--- config.mk ---
export PLATFORM = ihp-sg13g2
export DESIGN_NAME = bfp_decomp_ctrl
export DESIGN_NICKNAME = d
export VERILOG_FILES = /design/src/rtl/bfp_decomp_ctrl.sv
export SDC_FILE = /design/constraint.sdc
export NUM_CORES = 1
export LEC_CHECK = 0
export ABC_AREA = 1
export BUFFER_PORTS_ARGS = -buffer_cell sg13g2_buf_4
export CORE_AREA = 18 18 154 157
export CTS_CLUSTER_DIAMETER = 60
export DETAILED_ROUTE_END_ITERATION = 8
export DIE_AREA = 0 0 172 175
export HOLD_SLACK_MARGIN = 0.03
export PLACE_DENSITY = 0.81
export SLEW_MARGIN = 20
export SYNTH_ARGS = -nofsm -noshare
export SYNTH_HDL_FRONTEND = slang
export SYNTH_SLANG_ARGS = --single-unit
--- constraint.sdc ---
create_clock -name clk -period 1.6 [get_ports clk]
set_input_delay 0.08 -clock clk [delete_from_list [all_inputs] [get_ports clk]]
set_output_delay 0.08 -clock clk [all_outputs]
set_load 0.01 [all_outputs]
--- src/rtl/bfp_decomp_ctrl.sv ---
// Section sequencer for the BFP decompression datapath: latches the section
// configuration, frames input beats into PRBs and meters them with credits.
module bfp_decomp_ctrl #(
  parameter int BEATS_PER_PRB = 6,
  parameter int CREDITS       = 8,
  parameter int PIPE_LAT      = 3
) (
  input  logic        clk,
  input  logic        rst,
  input  logic        cmd_valid,
  output logic        cmd_ready,
  input  logic [7:0]  cmd_num_prb,
  input  logic [3:0]  cmd_iq_width,
  input  logic [3:0]  cmd_fs_offset,
  input  logic [63:0] s_axis_tdata,
  input  logic        s_axis_tvalid,
  output logic        s_axis_tready,
  input  logic        s_axis_tlast,
  output logic [63:0] din_data,
  output logic [3:0]  din_state,
  output logic        din_valid,
  output logic        din_sync,
  output logic        din_last,
  output logic [3:0]  ud_iq_width,
  output logic [3:0]  ctrl_fs_offset,
  input  logic        credit_return,
  output logic        done,
  output logic        err_len
);

  localparam int CW = $clog2(CREDITS + 1);
  localparam int DW = $clog2(PIPE_LAT + 2);
  localparam logic [3:0]    LAST_BEAT = 4'(BEATS_PER_PRB - 1);
  localparam logic [CW-1:0] CRED_MAX  = CW'(CREDITS);
  localparam logic [DW-1:0] DRAIN_END = DW'(PIPE_LAT);

  typedef enum logic [1:0] {IDLE, RUN, FLUSH, DRAIN} state_t;

  state_t        state, state_nx;
  logic [CW-1:0] credit;
  logic [8:0]    num_prb;
  logic [8:0]    prb_cnt;
  logic [3:0]    beat_cnt;
  logic [DW-1:0] drain_cnt;

  logic cmd_fire, beat_fire, issue;
  logic final_beat, end_beat, len_err, drain_end;

  assign final_beat = (prb_cnt == num_prb - 9'd1) && (beat_cnt == LAST_BEAT);
  assign end_beat   = final_beat | s_axis_tlast;

  always_ff @(posedge clk) begin
    if (rst) state <= IDLE;
    else     state <= state_nx;
  end

  always_comb begin
    state_nx      = state;
    cmd_ready     = 1'b0;
    s_axis_tready = 1'b0;
    case (state)
      IDLE: begin
        cmd_ready = 1'b1;
        if (cmd_valid) state_nx = RUN;
      end
      RUN: begin
        s_axis_tready = (credit != '0);
        // final beat without tlast means upstream is still sending: discard the rest
        if (s_axis_tvalid && credit != '0 && end_beat)
          state_nx = (final_beat && !s_axis_tlast) ? FLUSH : DRAIN;
      end
      FLUSH: begin
        s_axis_tready = 1'b1;
        if (s_axis_tvalid && s_axis_tlast) state_nx = DRAIN;
      end
      DRAIN: begin
        if (drain_cnt == DRAIN_END) state_nx = IDLE;
      end
      default: state_nx = IDLE;
    endcase
  end

  assign cmd_fire  = cmd_valid & cmd_ready;
  assign beat_fire = s_axis_tvalid & s_axis_tready;
  assign issue     = beat_fire & (state == RUN);
  assign len_err   = issue & (final_beat ^ s_axis_tlast);
  assign drain_end = (state == DRAIN) && (drain_cnt == DRAIN_END);

  always_ff @(posedge clk) begin
    if (rst) begin
      ud_iq_width    <= '0;
      ctrl_fs_offset <= '0;
      num_prb        <= '0;
      prb_cnt        <= '0;
      beat_cnt       <= '0;
      din_data       <= '0;
      din_state      <= '0;
      din_valid      <= 1'b0;
      din_sync       <= 1'b0;
      din_last       <= 1'b0;
      err_len        <= 1'b0;
      done           <= 1'b0;
      drain_cnt      <= '0;
    end else begin
      if (cmd_fire) begin
        ud_iq_width    <= cmd_iq_width;
        ctrl_fs_offset <= cmd_fs_offset;
        num_prb        <= (cmd_num_prb == 8'd0) ? 9'd256 : {1'b0, cmd_num_prb};
        prb_cnt        <= '0;
        beat_cnt       <= '0;
      end
      din_valid <= issue;
      din_sync  <= issue && prb_cnt == '0 && beat_cnt == '0;
      din_last  <= issue && end_beat;
      err_len   <= len_err;
      done      <= drain_end;
      if (issue) begin
        din_data  <= s_axis_tdata;
        din_state <= beat_cnt;
        if (beat_cnt == LAST_BEAT) begin
          beat_cnt <= '0;
          prb_cnt  <= prb_cnt + 9'd1;
        end else begin
          beat_cnt <= beat_cnt + 4'd1;
        end
      end
      drain_cnt <= (state == DRAIN) ? drain_cnt + DW'(1) : '0;
    end
  end

  // credit persists across sections; only reset refills it
  always_ff @(posedge clk) begin
    if (rst)
      credit <= CRED_MAX;
    else if (issue && !credit_return)
      credit <= credit - CW'(1);
    else if (!issue && credit_return && credit != CRED_MAX)
      credit <= credit + CW'(1);
  end

endmodule

==> results.toml, run 1 <==
[detailed_routing]
drt_iter0_drc = 370
vias = 5420
ant_nets = 0
vias_per_cell = 5.42
routedWlPerCell_um = 24.9
drtPass1Iterations = 6
drc = 0
wirelength_um = 24900

[floorplanning]
coreArea_mm2 = 0.0184
num_rows = 36
die_w_um = 172
start_util_pct = 51.3
die_h_um = 175
die_area_mm2 = 0.0301
io_pins = 169
nWellTaps = 0

[global_route]
antenna_found_initial = 0
gr-usage-all-layers_pct = 11.2
grt_pass1_wl_um = 38200
grt_pass1_vias = 5453
overflow = 0
grt_max_degree = 17

[power_and_ir_drop]
p_leak_uw = 0.383
p_per_area_mw_per_mm2 = 556
finalPower_uw = 8160
ir_drop_mv = 6.14

[setup_path]
r2r_start = "num_prb[0]$_SDFFE_PP0P_"
endpoint_kind = "register"
reg2reg_to = "state[1]$_SDFFE_PP0P_"
ff2ff_path_depth = 15
path_cells = "nor2_2 > nand3_1 > nor3_2 > buf_2 > nand2_2 > nand2_1 > nand2_1 > nand2_1 > nor2b_2 > nand2_2 > nand2_2 > nand2_1 > nand2_1 > nand3_1 > a21oi_1"
ff2ff_setup_slack_ps = 120
critPathRequiredTime_ps = 1820
worst_ep_arrival_time_ps = 1700
crit_end = "state[1]$_SDFFE_PP0P_"
critPathMaxStageDelay_ps = 200
worstSetupPathType = "register to register"
path_max_fanout = 4
crit_start = "num_prb[0]$_SDFFE_PP0P_"
crit_top_cell = "nand2_1"
slowest_stage = "dfrbpq_2"
start_kind = "register"

[finish]
final_cells = 1000
fin_util_pct = 79.6
syn2layout_area_growth_pct = 55.4
finalNetCount = 1088
drive_above_1_share_pct = 22.0
antennaDiodeCount = 0

[sta]
setup_violations = 0
slew_violations = 0
drv_fanout = 1
post-route-period-util_pct = 92.7
worst_hold_slack_ps = 74.8
max_freq_ghz = 0.674
fin_skew_ps = 8.98
tightest_slew_ps = 210
setup_tns_ps = 0
fin_crit_ps = 1480
relSlewSlack_pct = 91.6
hold_viol_final = 0

[clock_tree]
cts_htree_levels = 4
clockBufferDepth = 2
clk_latency_ps = 340
clk_pin_slew_ps = 40
tritoncts = "built"
cts_buffers = 17
clock-sinks = 112
cts_root_buf = "buf_4"

[run]
drv_cap = 0

[place]
dp_hpwl_um = 16600
place_congestion = 0.595
port_buffers = 168
dp.cells = 882

[logic_synthesis]
ys_top_cells_by_area = "dfrbpq_1, a21oi_1, o21ai_1, inv_1, nand2_1"
synth-seq-cells = 112
synth_area_mm2 = 0.00944
yosysTopAreaCell = "dfrbpq_1"
yosysWarnings = 1
seq_area_frac_synth_pct = 58.1
synth.distinct_cells = 26
synth_top_area_share_pct = 58.1
synth_area_per_cell_um2 = 16.0
synthCells = 591

[run_status]
status = "finished, violations left"
violations = "fanout limit"

[min_path]
hold_class = "primary input to register"
==> cell families after synthesis <==
logic type / count (synthesis) / share of synthesized area (%)
flip-flops: 112 / 58.1
AND/OR/NAND/NOR: 127 / 11.8
other: 1 / 0.0769
buffers and inverters: 141 / 9.11
AO/OA/AOI/OAI: 200 / 19.4
XOR/XNOR: 10 / 1.54
==> worst max-delay path, delay by kind of cell (launching register included) <==
kind                   cells  cell delay, ps
DFF                        1             200
and+or+nand+nor           13             990
buffers and inverters      1             110
AOI/OAI and AO/OA          1              70
==> metrics by stage <==
stage                     setup WS, ps  area [um2]
final                              116       14700
after detailed placement          57.9       12700
after floorplan                    269       10200
after global routing             -19.4       14700
after global placement             157       12700
after CTS                         18.2       14500
==> final cells by class <==
| cell class | count | area, um2 |
|---|---|---|
| Clock buffer | 17 | 392 |
| Fill cell | 634 | 3750 |
| Inverter | 108 | 590 |
| Multi-Input combinational cell | 337 | 3110 |
| Sequential cell | 112 | 5490 |
| Tie cell | 112 | 813 |
| Timing Repair Buffer | 314 | 4280 |
==> sequential cells by signal (all words and copies together), names as in the netlist <==
name / cells
beat_cnt: 4
credit: 4
ctrl_fs_offset: 4
din_data: 64
din_last: 1
din_state: 4
din_sync: 1
din_valid: 1
done: 1
drain_cnt: 3
err_len: 1
num_prb: 9
prb_cnt: 9
state: 2
ud_iq_width: 4
==> cell usage after synthesis <==
library cell	n
tiehi	1
nor2_1	19
dfrbpq_1	112
nand3_1	16
nor2b_1	3
nor3_1	13
and2_1	4
nor4_1	4
buf_8	2
o21ai_1	94
nand2_1	41
nor2_2	4
nor2b_2	4
nand2_2	8
nand2b_1	4
inv_1	108
a21oi_1	102
a221oi_1	1
xnor2_1	8
xor2_1	2
nand3b_1	2
a22oi_1	2
nor3_2	2
a21o_1	1
buf_1	31
nand4_1	3
==> how the worst min path moves through the flow <==
stage,start,end,slack [ps],cells after the start
2_1_floorplan,rst,din_valid$_SDFF_PP0_,140,1
3_3_place_gp,s_axis_tdata[63],din_data[63]$_SDFFE_PP0P_,240,3
3_5_place_dp,s_axis_tdata[33],din_data[33]$_SDFFE_PP0P_,250,3
4_1_cts,s_axis_tvalid,state[1]$_SDFFE_PP0P_,60,4
5_1_grt,s_axis_tvalid,state[1]$_SDFFE_PP0P_,50,4
6_report,s_axis_tvalid,state[1]$_SDFFE_PP0P_,70,4
==> layer usage <==
| metal | track usage [%] | vias to the layer above | routed length (um) |
|---|---|---|---|
| Metal4 | 0.707 | 4 | 1430 |
| Metal3 | 15.6 | 207 | 9540 |
| Metal2 | 30.1 | 2496 | 13900 |
| Metal5 | 0 | - | 30 |
| Metal1 | - | 2713 | - |
==> power breakdown <==
group	switching [uW]	internal (uW)
sequential	232	4480
combinational	1040	1000
clock	656	756
==> placed cells by master (no fill, tap or decap), drive strengths merged, types with 7 or more instances in the layout <==
cell type	count
o21ai	94
dlygate4sd3	84
a21oi	102
nand2	49
nor2b	7
tiehi	112
nor3	15
nor2	23
buf	247
nand3	16
dfrbpq	112
xnor2	8
inv	108
==> repair_timing <==
item	CTS	global route
resized for setup	0	14
setup endpoints to repair	0	43
setup buffers	0	17
hold endpoints to repair	87	0
hold buffers	84	0
(Power assumes the default switching activity.)
==> inputs of run 2 (changes only) <==
- CORE_AREA: 18 18 154 157 -> 18 18 149 152
- DIE_AREA: 0 0 172 175 -> 0 0 167 170
- PLACE_DENSITY: 0.81 -> 0.86
- clock period: 1.6 -> 1.79 ns (I/O delays scaled with it)
==> run 2 against run 1 <==
The flow still finishes with violations (fanout limit). Sequential share of layout area grew 0.36 points. Critical path type unchanged. Largest power group unchanged. Clock power shrank 9%. Register-to-register slack hardly changed. Sequential power fell by 10%.
==> results.toml, run 2 (synthesis gave the netlist of run 1 again) <==
[setup_path]
worst_ep_arrival_time_ps = 1880
path_delay_family = "buffers and inverters"
path_cells = "nor2b_2 > nand2_2 > nor2_2 > buf_1 > buf_1 > buf_1 > buf_1 > o21ai_1 > a21oi_1"
worstSetupPathType = "register to register"
crit_top_cell = "buf_1"
start_kind = "register"
critPathRequiredTime_ps = 2000
path_max_fanout = 8
critPathMaxStageDelay_ps = 240
slowest_stage = "dfrbpq_1"
endpoint_kind = "register"
path_buf_inv = 4

[clock_tree]
cts_root_buf = "buf_4"
clk_latency_ps = 340
tritoncts = "built"
clockBufferDepth = 2
cts_htree_levels = 4
cts_buffers = 17
clk_pin_slew_ps = 40
clock-sinks = 112

[power_and_ir_drop]
power_frac_comb_pct = 24.5
ir_drop_mv = 5.89
p_per_area_mw_per_mm2 = 503
p_int_uw = 5530
clockPowerShare_pct = 17.5
p_sw_share_pct = 24.2
finalPower_uw = 7300
power.share.sequential_pct = 57.9
p_leak_uw = 0.331
power.net_switching_uw = 1770

[sta]
drv_fanout = 1
relSlewSlack_pct = 90.1
post-route-period-util_pct = 93.2
worst_hold_slack_ps = 88.1
setup_tns_ps = 0
hold_viol_final = 0
setup_violations = 0
tightest_slew_ps = 247
slew_violations = 0
max_freq_ghz = 0.600
fin_crit_ps = 1670
grt_setup_unrepaired = "false"
fin_skew_ps = 7.00

[finish]
regMostFlops = "din_data"
finalNetCount = 1072
multi_input_comb_area_mm2 = 0.00309
n_fill_cell = 492
antennaDiodeCount = 0
final_common_cell = "buf_4"
seq_area_mm2 = 0.00549
most-common-layout-cells = "buf_4, dfrbpq_1, tiehi, inv_1, a21oi_1"
final_area_mm2 = 0.0145
syn2layout_area_growth_pct = 53.8
largest_reg_flops = 64
drive_above_1_share_pct = 21.0
reg.largest.list = "din_data (64), num_prb (9), prb_cnt (9)"
fin_util_pct = 84.0

[detailed_routing]
vias = 5667
wirelength_um = 26900
wl_metal2_um = 14800
drt_iter0_drc = 525
routedWlPerCell_um = 27.3
ant_nets = 0
vias_per_cell = 5.76
drc = 0
route.metal4.wl_um = 2440
drtPass1Iterations = 5
wl_metal3_um = 9630

[floorplanning]
coreArea_mm2 = 0.0173
die_area_mm2 = 0.0284
start_util_pct = 54.7
die_h_um = 170
nWellTaps = 0
num_rows = 35
die_w_um = 167
io_pins = 169

[place]
place_congestion = 0.591
placed_cell_area_mm2 = 0.0127
dp_hpwl_um = 16700
port_buffers = 168

[global_route]
antenna_found_initial = 0
grt_pass1_wl_um = 40800
top_usage_layer = "Metal2"
gr-usage-all-layers_pct = 13.0
grt_pass1_vias = 5571
grt_max_degree = 17
gr-usage-metal4_pct = 1.51
grt_use_metal2_pct = 37.2
overflow = 0
use_metal3_pct = 16.3

[run_status]
status = "finished, violations left"
violations = "fanout limit"

[min_path]
hold_class = "primary input to register"

[run]
drv_cap = 0
run 2: cell count changes in the layout (fill, tap and decap cells not counted):
| cell | delta |
|---|---|
| dfrbpq_2 | -3 |
| inv_1 | +1 |
| inv_2 | -1 |
| nor2_2 | -1 |
| nor3_2 | -2 |
| buf_1 | -11 |
| buf_2 | -5 |
| nand2_2 | -1 |
| nor3_1 | +2 |
| nand2_1 | +1 |
| dfrbpq_1 | +3 |
| nor2_1 | +1 |
run 2: power by group through the flow:
stage / clock [uW] / sequential [uW] / combinational [uW]
after floorplan: 0 / 4250 / 756
after CTS: 1260 / 4200 / 1700
final: 1280 / 4230 / 1790
after global placement: 0 / 4220 / 1500
after detailed placement: 0 / 4240 / 1570
after global routing: 1380 / 4260 / 1950
run 2: worst paths after layout:
path,to,slack (ps),start,cells past startpoint
worst max-delay path,din_data[49]$_SDFFE_PP0P_,120,state[0]$_SDFFE_PP0P_,9
worst min-delay path,state[1]$_SDFFE_PP0P_,90,s_axis_tvalid,4
worst max register to register,din_data[49]$_SDFFE_PP0P_,120,state[0]$_SDFFE_PP0P_,9
worst min register to register,drain_cnt[0]$_SDFF_PP0_,270,drain_cnt[0]$_SDFF_PP0_,1
run 2: metrics by stage:
step | instances | setup WS (ps)
finish | 984 | 122
global route | 984 | 3.02
CTS | 981 | 57.0
detailed placement | 880 | 75.4
global placement | 880 | 203
floorplan | 702 | 459
run 2: worst reg2reg max path: cells and delay by family, from the launching register on:
| kind | cells | stage delay (ps) |
|---|---|---|
| AO/OA/AOI/OAI | 2 | 220 |
| buffers and inverters | 4 | 720 |
| flip-flops | 1 | 240 |
| AND/OR/NAND/NOR | 3 | 370 |
run 2: final cells by class:
class | count | share of cell area [%]
tie | 112 | 5.60
sequential | 112 | 37.8
inverter | 108 | 4.05
timing repair buffer | 298 | 28.6
multi-input combinational | 337 | 21.3
clock buffer | 17 | 2.70
run 2: per-layer routing:
layer,share of wire (%),vias to the layer above
Metal1,-,2696
Metal2,55,2630
Metal3,36,337
Metal4,9.1,4
Metal5,0.13,-
run 2: what timing repair did:
action	in CTS	in global routing
endpoints found under the hold margin	89	0
setup endpoints to repair	0	11
setup buffers	0	3
gates resized for setup	0	3
hold buffers	84	0
==> inputs of run 3 (changes only) <==
- clock period: 1.79 -> 2.2 ns (I/O delays scaled with it)
==> run 3 against run 2 <==
The flow still finishes with violations (fanout limit). Die area unchanged. Core utilization decreased by 0.084 points. Global-route usage increased by 0.15 points. Clock power decreased by 19%. Via count increased by 0.85%. Maximum frequency decreased by 11%.
==> results.toml, run 3 (synthesis gave the netlist of run 1 again) <==
[power_and_ir_drop]
ir_drop_mv = 7.30
p_per_area_mw_per_mm2 = 409
finalPower_uw = 5940
p_leak_uw = 0.327

[sta]
worst_hold_slack_ps = 114
hold_viol_final = 0
max_freq_ghz = 0.531
setup_slack_ps = 317
tightest_slew_ps = 251
grt_setup_unrepaired = "false"
post-route-period-util_pct = 85.6
setup_tns_ps = 0
relSlewSlack_pct = 90.0
slew_violations = 0
fin_skew_ps = 5.90
drv_fanout = 1
fin_crit_ps = 1880
setup_violations = 0

[place]
dp_hpwl_um = 16800
pre_cts_slack_ps = 494
placed_cell_area_mm2 = 0.0127
place_congestion = 0.599
port_buffers = 168

[setup_path]
worstSetupPathType = "register to register"
critPathMaxStageDelay_ps = 230
worst_ep_arrival_time_ps = 2090
start_kind = "register"
slowest_stage = "dfrbpq_1"
path_cells = "nor2b_2 > nand2_2 > nor2_2 > buf_1 > buf_1 > buf_1 > buf_1 > buf_1 > o21ai_1 > a21oi_1"
crit_top_cell = "buf_1"
critPathRequiredTime_ps = 2410
path_max_fanout = 8
endpoint_kind = "register"

[global_route]
grt_pass1_vias = 5734
overflow = 0
grt_max_degree = 17
grt_pass1_wl_um = 41500
antenna_found_initial = 0
gr-usage-all-layers_pct = 13.1

[finish]
syn2layout_area_growth_pct = 53.6
finalNetCount = 1071
reg.largest.list = "din_data (64), num_prb (9), prb_cnt (9)"
final_area_mm2 = 0.0145
regMostFlops = "din_data"
antennaDiodeCount = 0
n_fill_cell = 518
largest_reg_flops = 64
drive_above_1_share_pct = 20.7
final_common_cell = "buf_4"
most-common-layout-cells = "buf_4, dfrbpq_1, tiehi, inv_1, a21oi_1"

[detailed_routing]
drc = 0
wirelength_um = 27300
ant_nets = 0
vias_per_cell = 5.81
drt_iter0_drc = 454
drtPass1Iterations = 4
routedWlPerCell_um = 27.8
vias = 5715

[floorplanning]
start_util_pct = 54.7
die_area_mm2 = 0.0284
num_rows = 35
io_pins = 169
die_h_um = 170
nWellTaps = 0
die_w_um = 167
coreArea_mm2 = 0.0173

[run_status]
status = "finished, violations left"
violations = "fanout limit"

[clock_tree]
clockBufferDepth = 2
clk_latency_ps = 340
postCtsHoldBufs = 84
tritoncts = "built"
clock-sinks = 112
clk_pin_slew_ps = 40
postCtsSetupBuffers = 0
cts_root_buf = "buf_4"
cts-resized-gates = 0
cts_buffers = 17
cts_htree_levels = 4

[min_path]
hold_class = "primary input to register"

[run]
drv_cap = 0
-- run 3: layout make-up --
type / count / area (um2) / area share [%]
Sequential cell: 112 / 5490 / 37.8
Multi-Input combinational cell: 337 / 3090 / 21.3
Clock buffer: 17 / 392 / 2.70
Tie cell: 112 / 813 / 5.60
Inverter: 108 / 588 / 4.05
Timing Repair Buffer: 297 / 4140 / 28.5
-- run 3: worst paths after layout --
check,start,endpoint,slack (ps),cells after the start
worst max-delay path,state[0]$_SDFFE_PP0P_,din_data[18]$_SDFFE_PP0P_,320,10
worst min-delay path,s_axis_tvalid,state[1]$_SDFFE_PP0P_,110,4
worst max register to register,state[0]$_SDFFE_PP0P_,din_data[18]$_SDFFE_PP0P_,320,10
worst min register to register,drain_cnt[1]$_SDFF_PP0_,drain_cnt[1]$_SDFF_PP0_,270,1
-- run 3: worst max-delay path, delay by kind of cell, from the launching register on --
kind	cells	cell delay (ps)
buf+inv	5	950
simple gates	3	350
flops	1	230
compound gates	2	210
-- run 3: layer usage --
metal | GRT usage (%) | vias to the layer above | routed length [um]
Metal4 | 1.33 | 4 | 1910
Metal1 | - | 2683 | -
Metal5 | 0 | - | 31
Metal3 | 16.6 | 294 | 10000
Metal2 | 37.6 | 2734 | 15400
-- run 3: stage by stage --
| stage | std cells | utilization, % |
|---|---|---|
| after floorplan | 702 | - |
| after global placement | 882 | 73.8 |
| after detailed placement | 882 | 73.8 |
| after CTS | 983 | 84.0 |
| after global routing | 983 | 84.0 |
| final | 983 | 84.0 |
-- run 3: where the power goes --
part	internal [uW]	switching, uW
Combinational	694	766
Sequential	3250	184
Clock	549	490
Total	4500	1440
